`src/rtl/serial_add_sub.sv`:
```
// serial_add_sub: multi-cycle two's-complement adder/subtractor.
// Processes DIGIT bits per clock, LSB digit first, through a registered carry.
// Ports:
//   clk, rst         rising-edge clock, synchronous active-high reset
//   start            request, accepted in IDLE or DONE
//   sub, acc, A, B   operation controls and operands, sampled with start
//   busy             high while calculating
//   done             one-cycle completion pulse
//   S                result register
//   cout, ovf        carry out of the MSB, signed overflow
//   zero, neg        S == 0, S[WIDTH-1]
module serial_add_sub #(
  parameter int unsigned WIDTH = 8,
  parameter int unsigned DIGIT = 2
) (
  input  logic             clk,
  input  logic             rst,
  input  logic             start,
  input  logic             sub,
  input  logic             acc,
  input  logic [WIDTH-1:0] A,
  input  logic [WIDTH-1:0] B,
  output logic             busy,
  output logic             done,
  output logic [WIDTH-1:0] S,
  output logic             cout,
  output logic             ovf,
  output logic             zero,
  output logic             neg
);

  localparam int unsigned NDIG = WIDTH / DIGIT;
  localparam int unsigned CW   = (NDIG > 1) ? $clog2(NDIG) : 1;
  localparam int unsigned DW   = DIGIT + 1;
  localparam logic [CW-1:0] LAST = CW'(NDIG - 1);

  typedef enum logic [1:0] {
    IDLE = 2'd0,
    CALC = 2'd1,
    DONE = 2'd2
  } state_e;

  state_e           state_q, state_d;
  logic [CW-1:0]    cnt_q, cnt_d;
  logic             carry_q, carry_d;
  logic [WIDTH-1:0] opa_q, opa_d;
  logic [WIDTH-1:0] opb_q, opb_d;
  logic [WIDTH-1:0] work_q, work_d;
  logic [WIDTH-1:0] s_q, s_d;
  logic             cout_q, cout_d;
  logic             ovf_q, ovf_d;
  logic             zero_q, zero_d;
  logic             neg_q, neg_d;
  logic             busy_q, busy_d;
  logic             done_q, done_d;

  // Digit adder: operands are shifted right each cycle so the live digit is
  // always at the bottom; the sum digit enters the working result at the top.
  logic [DIGIT-1:0] a_dig, b_dig;
  logic [DW-1:0]    dsum;
  logic             c_into_msb;
  logic [WIDTH-1:0] work_next;

  always_comb begin
    a_dig      = opa_q[DIGIT-1:0];
    b_dig      = opb_q[DIGIT-1:0];
    dsum       = {1'b0, a_dig} + {1'b0, b_dig} + DW'(carry_q);
    // Carry into the digit's top bit recovered from its sum bit and inputs.
    c_into_msb = dsum[DIGIT-1] ^ a_dig[DIGIT-1] ^ b_dig[DIGIT-1];
    work_next  = (work_q >> DIGIT) | (WIDTH'(dsum[DIGIT-1:0]) << (WIDTH - DIGIT));
  end

  // Next-state and datapath updates.
  always_comb begin
    state_d = state_q;
    cnt_d   = cnt_q;
    carry_d = carry_q;
    opa_d   = opa_q;
    opb_d   = opb_q;
    work_d  = work_q;
    s_d     = s_q;
    cout_d  = cout_q;
    ovf_d   = ovf_q;
    zero_d  = zero_q;
    neg_d   = neg_q;

    case (state_q)
      IDLE, DONE: begin
        if (start) begin
          opa_d   = acc ? s_q : A;
          opb_d   = sub ? ~B : B;
          carry_d = sub;
          cnt_d   = '0;
          state_d = CALC;
        end else begin
          state_d = IDLE;
        end
      end
      CALC: begin
        opa_d   = opa_q >> DIGIT;
        opb_d   = opb_q >> DIGIT;
        work_d  = work_next;
        carry_d = dsum[DIGIT];
        cnt_d   = cnt_q + CW'(1);
        if (cnt_q == LAST) begin
          state_d = DONE;
          cnt_d   = '0;
          s_d     = work_next;
          cout_d  = dsum[DIGIT];
          ovf_d   = c_into_msb ^ dsum[DIGIT];
          zero_d  = (work_next == '0);
          neg_d   = work_next[WIDTH-1];
        end
      end
      default: state_d = IDLE;
    endcase

    busy_d = (state_d == CALC);
    done_d = (state_d == DONE);
  end

  // State and output registers.
  always_ff @(posedge clk) begin
    if (rst) begin
      state_q <= IDLE;
      cnt_q   <= '0;
      carry_q <= 1'b0;
      opa_q   <= '0;
      opb_q   <= '0;
      work_q  <= '0;
      s_q     <= '0;
      cout_q  <= 1'b0;
      ovf_q   <= 1'b0;
      zero_q  <= 1'b1;
      neg_q   <= 1'b0;
      busy_q  <= 1'b0;
      done_q  <= 1'b0;
    end else begin
      state_q <= state_d;
      cnt_q   <= cnt_d;
      carry_q <= carry_d;
      opa_q   <= opa_d;
      opb_q   <= opb_d;
      work_q  <= work_d;
      s_q     <= s_d;
      cout_q  <= cout_d;
      ovf_q   <= ovf_d;
      zero_q  <= zero_d;
      neg_q   <= neg_d;
      busy_q  <= busy_d;
      done_q  <= done_d;
    end
  end

  assign busy = busy_q;
  assign done = done_q;
  assign S    = s_q;
  assign cout = cout_q;
  assign ovf  = ovf_q;
  assign zero = zero_q;
  assign neg  = neg_q;

endmodule

```
`config.mk`:
```
export PLATFORM = asap7
export DESIGN_NAME = serial_add_sub
export DESIGN_NICKNAME = d
export VERILOG_FILES = /design/src/rtl/serial_add_sub.sv
export SDC_FILE = /design/constraint.sdc
export NUM_CORES = 1
export LEC_CHECK = 0
export CELL_PAD_IN_SITES_DETAIL_PLACEMENT = 0
export CELL_PAD_IN_SITES_GLOBAL_PLACEMENT = 1
export CORE_ASPECT_RATIO = 0.7
export CORE_MARGIN = 1
export CORE_UTILIZATION = 49
export CORNER = TC
export DETAILED_ROUTE_END_ITERATION = 10
export DONT_BUFFER_PORTS = 1
export PLACE_DENSITY = 0.83
export SLEW_MARGIN = 20
export SYNTH_ARGS = -nofsm -noshare
export SYNTH_HDL_FRONTEND = slang
export SYNTH_SLANG_ARGS = --single-unit
```
`constraint.sdc`:
```
# times in ps, capacitances in fF
create_clock -name clk -period 310 [get_ports clk]
set_input_delay 15.5 -clock clk [delete_from_list [all_inputs] [get_ports clk]]
set_output_delay 15.5 -clock clk [all_outputs]
set_load 5 [all_outputs]
```
==> impl_metrics.yaml <==
floorplan:
  row_count: 22
  core_sq_um: 52.93
  start_util_pct: 52.29
  die_h_microns: 8.287
  io-pin-count: 35
  die_width_microns: 10.98
  dieArea_sq_um: 91.01
timing:
  max_freq_mhz: 3567
  rsz0062_at_grt: "false"
  slew_viol_final: 0
  min_period_ps: 280.4
  finClkSkew_ps: 4.507
  setup_tns_ps: 0
  hold_viol: 0
  min_period_over_period_pct: 90.44
  relSlewSlack_pct: 55.85
  setup_viol: 0
  tightest_slew_ps: 141.3
synth:
  synth_area_leaders: "DFFHQNx1, OA211x2, AND2x2"
  syn_nets: 232
  yosysUniqueCellTypes: 24
  netlist_instances: 209
  syn_area_sq_um: 27.67
  synth_seq_cells: 38
  ys_warn_count: 1
  seq_area_frac_synth_pct: 40.04
  yosysTopAreaCellShare_pct: 40.04
  syn_avg_cell_area_sq_um: 0.1324
  synth_top_area_cell: "DFFHQNx1"
drt:
  drc: 0
  via_per_inst: 6.743
  drtAntennaViolNets: 0
  wirelength_microns: 488
  vias: 1787
  drtIter0Drc: 85
  routedWlPerCell_microns: 1.842
  drt_first_pass_iters: 3
worst_setup_path:
  crit_fanout: 3
  critPathRequiredTime_ps: 351
  path_class: "reg2reg"
  cp-end-kind: "flop"
  crit_arrival_ps: 321
  startpoint_type: "flop"
pwr:
  switchingPower_mw: 0.07884
  cellLeakagePower_nw: 25.80
  p_int_mw: 0.2012
  pwr-share-comb_pct: 17.7
  p_seq_share_pct: 57.3
  sw_frac_of_total_pct: 28.15
  powerDensity_nw_per_um2: 9426
  power_mw: 0.2801
  power_frac_clock_pct: 25.0
  peakVddDrop_mv: 3.494
placement:
  finalWeightedCongestion: 0.5203
  dp_hpwl_microns: 362.6
  port_buffers: 0
  dpl-instance-area_sq_um: 28.14
grt:
  grt_pass1_wl_microns: 783
  grt_max_degree: 27
  grt_util_all_layers_pct: 6.777
  grt-ovfl-total: 0
  grt_pass1_vias: 1673
final_layout:
  diodes: 0
  fillers: 266
  final_cell_area_sq_um: 29.71
  drive_gt1_share_pct: 43.44
  syn2layout_area_growth_pct: 7.375
  layout.nets: 244
  mostFrequentLayoutCells: "DFFHQNx1, INVx1, OA211x2"
  layout_commonest_cell: "DFFHQNx1"
job:
  cap_violations: 0
cts:
  clk_pin_slew_ps: 35
  cts_made_buffers: 5
  clockBufferDepth: 2
  h-tree-depth: 2
  clk_latency_ps: 53
  clock_sinks: 38
  root_buffer: "BUFx2"
  cts_tree: "built"
worst_hold_path:
  holdCritPathClass: "in2reg"
outcome:
  status: "finished, final reports clean"
[synth_stat cells (all sizes together)]
| library cell | instances |
|---|---|
| OA21 | 13 |
| OA211 | 23 |
| AND2 | 22 |
| OR3 | 1 |
| AND5 | 1 |
| OAI22 | 8 |
| BUF | 13 |
| AO221 | 7 |
| NAND2 | 18 |
| DFFHQN | 38 |
| AND3 | 2 |
| AO21 | 2 |
| INV | 28 |
| AO32 | 1 |
| AND4 | 2 |
| NOR2 | 18 |
| XNOR2 | 9 |
| FA | 2 |
| AOI21 | 1 |
[sequential cells by signal, summed over array words and instances (netlist names)]
| name | count |
|---|---|
| opb_q | 8 |
| work_q | 6 |
| S | 8 |
| zero | 1 |
| ovf | 1 |
| opa_q | 8 |
| cnt_q | 2 |
| state_q | 2 |
| cout | 1 |
| carry_q | 1 |
[metal layers]
| layer | vias to the layer above | track usage (%) | routed length (microns) |
|---|---|---|---|
| M5 | 0 | 3.411 | 35 |
| M1 | 716 | - | - |
| M3 | 92 | 10.90 | 198 |
| M7 | - | 0 | 0 |
| M6 | 0 | 0 | 0 |
| M4 | 35 | 3.150 | 49 |
| M2 | 944 | 16.07 | 205 |
[cell families after synthesis]
group                      synth area share (%)
adders and majority gates                 1.475
buffers and inverters                     8.851
xor gates and xnor gates                  5.216
DFF                                       40.04
AOI/OAI and AO/OA                         23.92
and+or+nand+nor                           20.50
[final timing paths]
check	end	cells past startpoint	slack, ps	start
worst max-delay path	S[7]$_SDFFE_PP0P_	6	30	opa_q[0]$_SDFFE_PP0P_
worst min-delay path	state_q[0]$_SDFF_PP0_	3	3	rst
worst max register to register	S[7]$_SDFFE_PP0P_	6	30	opa_q[0]$_SDFFE_PP0P_
worst min register to register	opb_q[7]$_SDFFE_PP0P_	2	71	opb_q[7]$_SDFFE_PP0P_
[worst max-delay path, stage by stage, from the launching register on]
cell	delay, ps
DFFHQNx1	63
INVx1	18
FAx1	35
INVx1	20
FAx1	77
NAND2x1	27
OA211x2	30
[repair_timing]
| item | in CTS | in global routing |
|---|---|---|
| hold buffers | 13 | 1 |
| setup buffers | 0 | 0 |
| resized for setup | 0 | 0 |
| endpoints found under the hold margin | 21 | 1 |
[power groups by stage]
stage | Clock (mW) | Sequential, mW | Combinational, mW
floorplan | 0 | 0.166 | 0.0448
finish | 0.0699 | 0.160 | 0.0496
detailed placement | 0 | 0.167 | 0.0443
global placement | 0 | 0.167 | 0.0438
CTS | 0.0713 | 0.160 | 0.0493
global route | 0.0748 | 0.161 | 0.0519
[through the flow]
step / hold WS, ps / setup WS [ps] / std cells / utilization [%]
floorplan: 41.90 / 40.92 / 209 / -
global placement: 12.02 / 33.73 / 244 / 53.17
detailed placement: 12.03 / 27.91 / 244 / 53.17
CTS: 0.5579 / 29.11 / 264 / 56.01
global route: 0.03329 / 20.97 / 265 / 56.14
finish: 2.931 / 29.63 / 265 / 56.14
[cell type report]
type / instances / area, sq um / area share, %
multi-input cells: 130 / 14.14 / 47.60
well taps: 44 / 1.283 / 4.318
flip-flops and latches: 38 / 11.08 / 37.29
clock inverters: 1 / 0.07290 / 0.2453
repair buffers: 18 / 1.371 / 4.612
clock buffers: 6 / 0.4811 / 1.619
inverters: 28 / 1.283 / 4.318
Note: power is estimated with default switching activity, not from simulation.
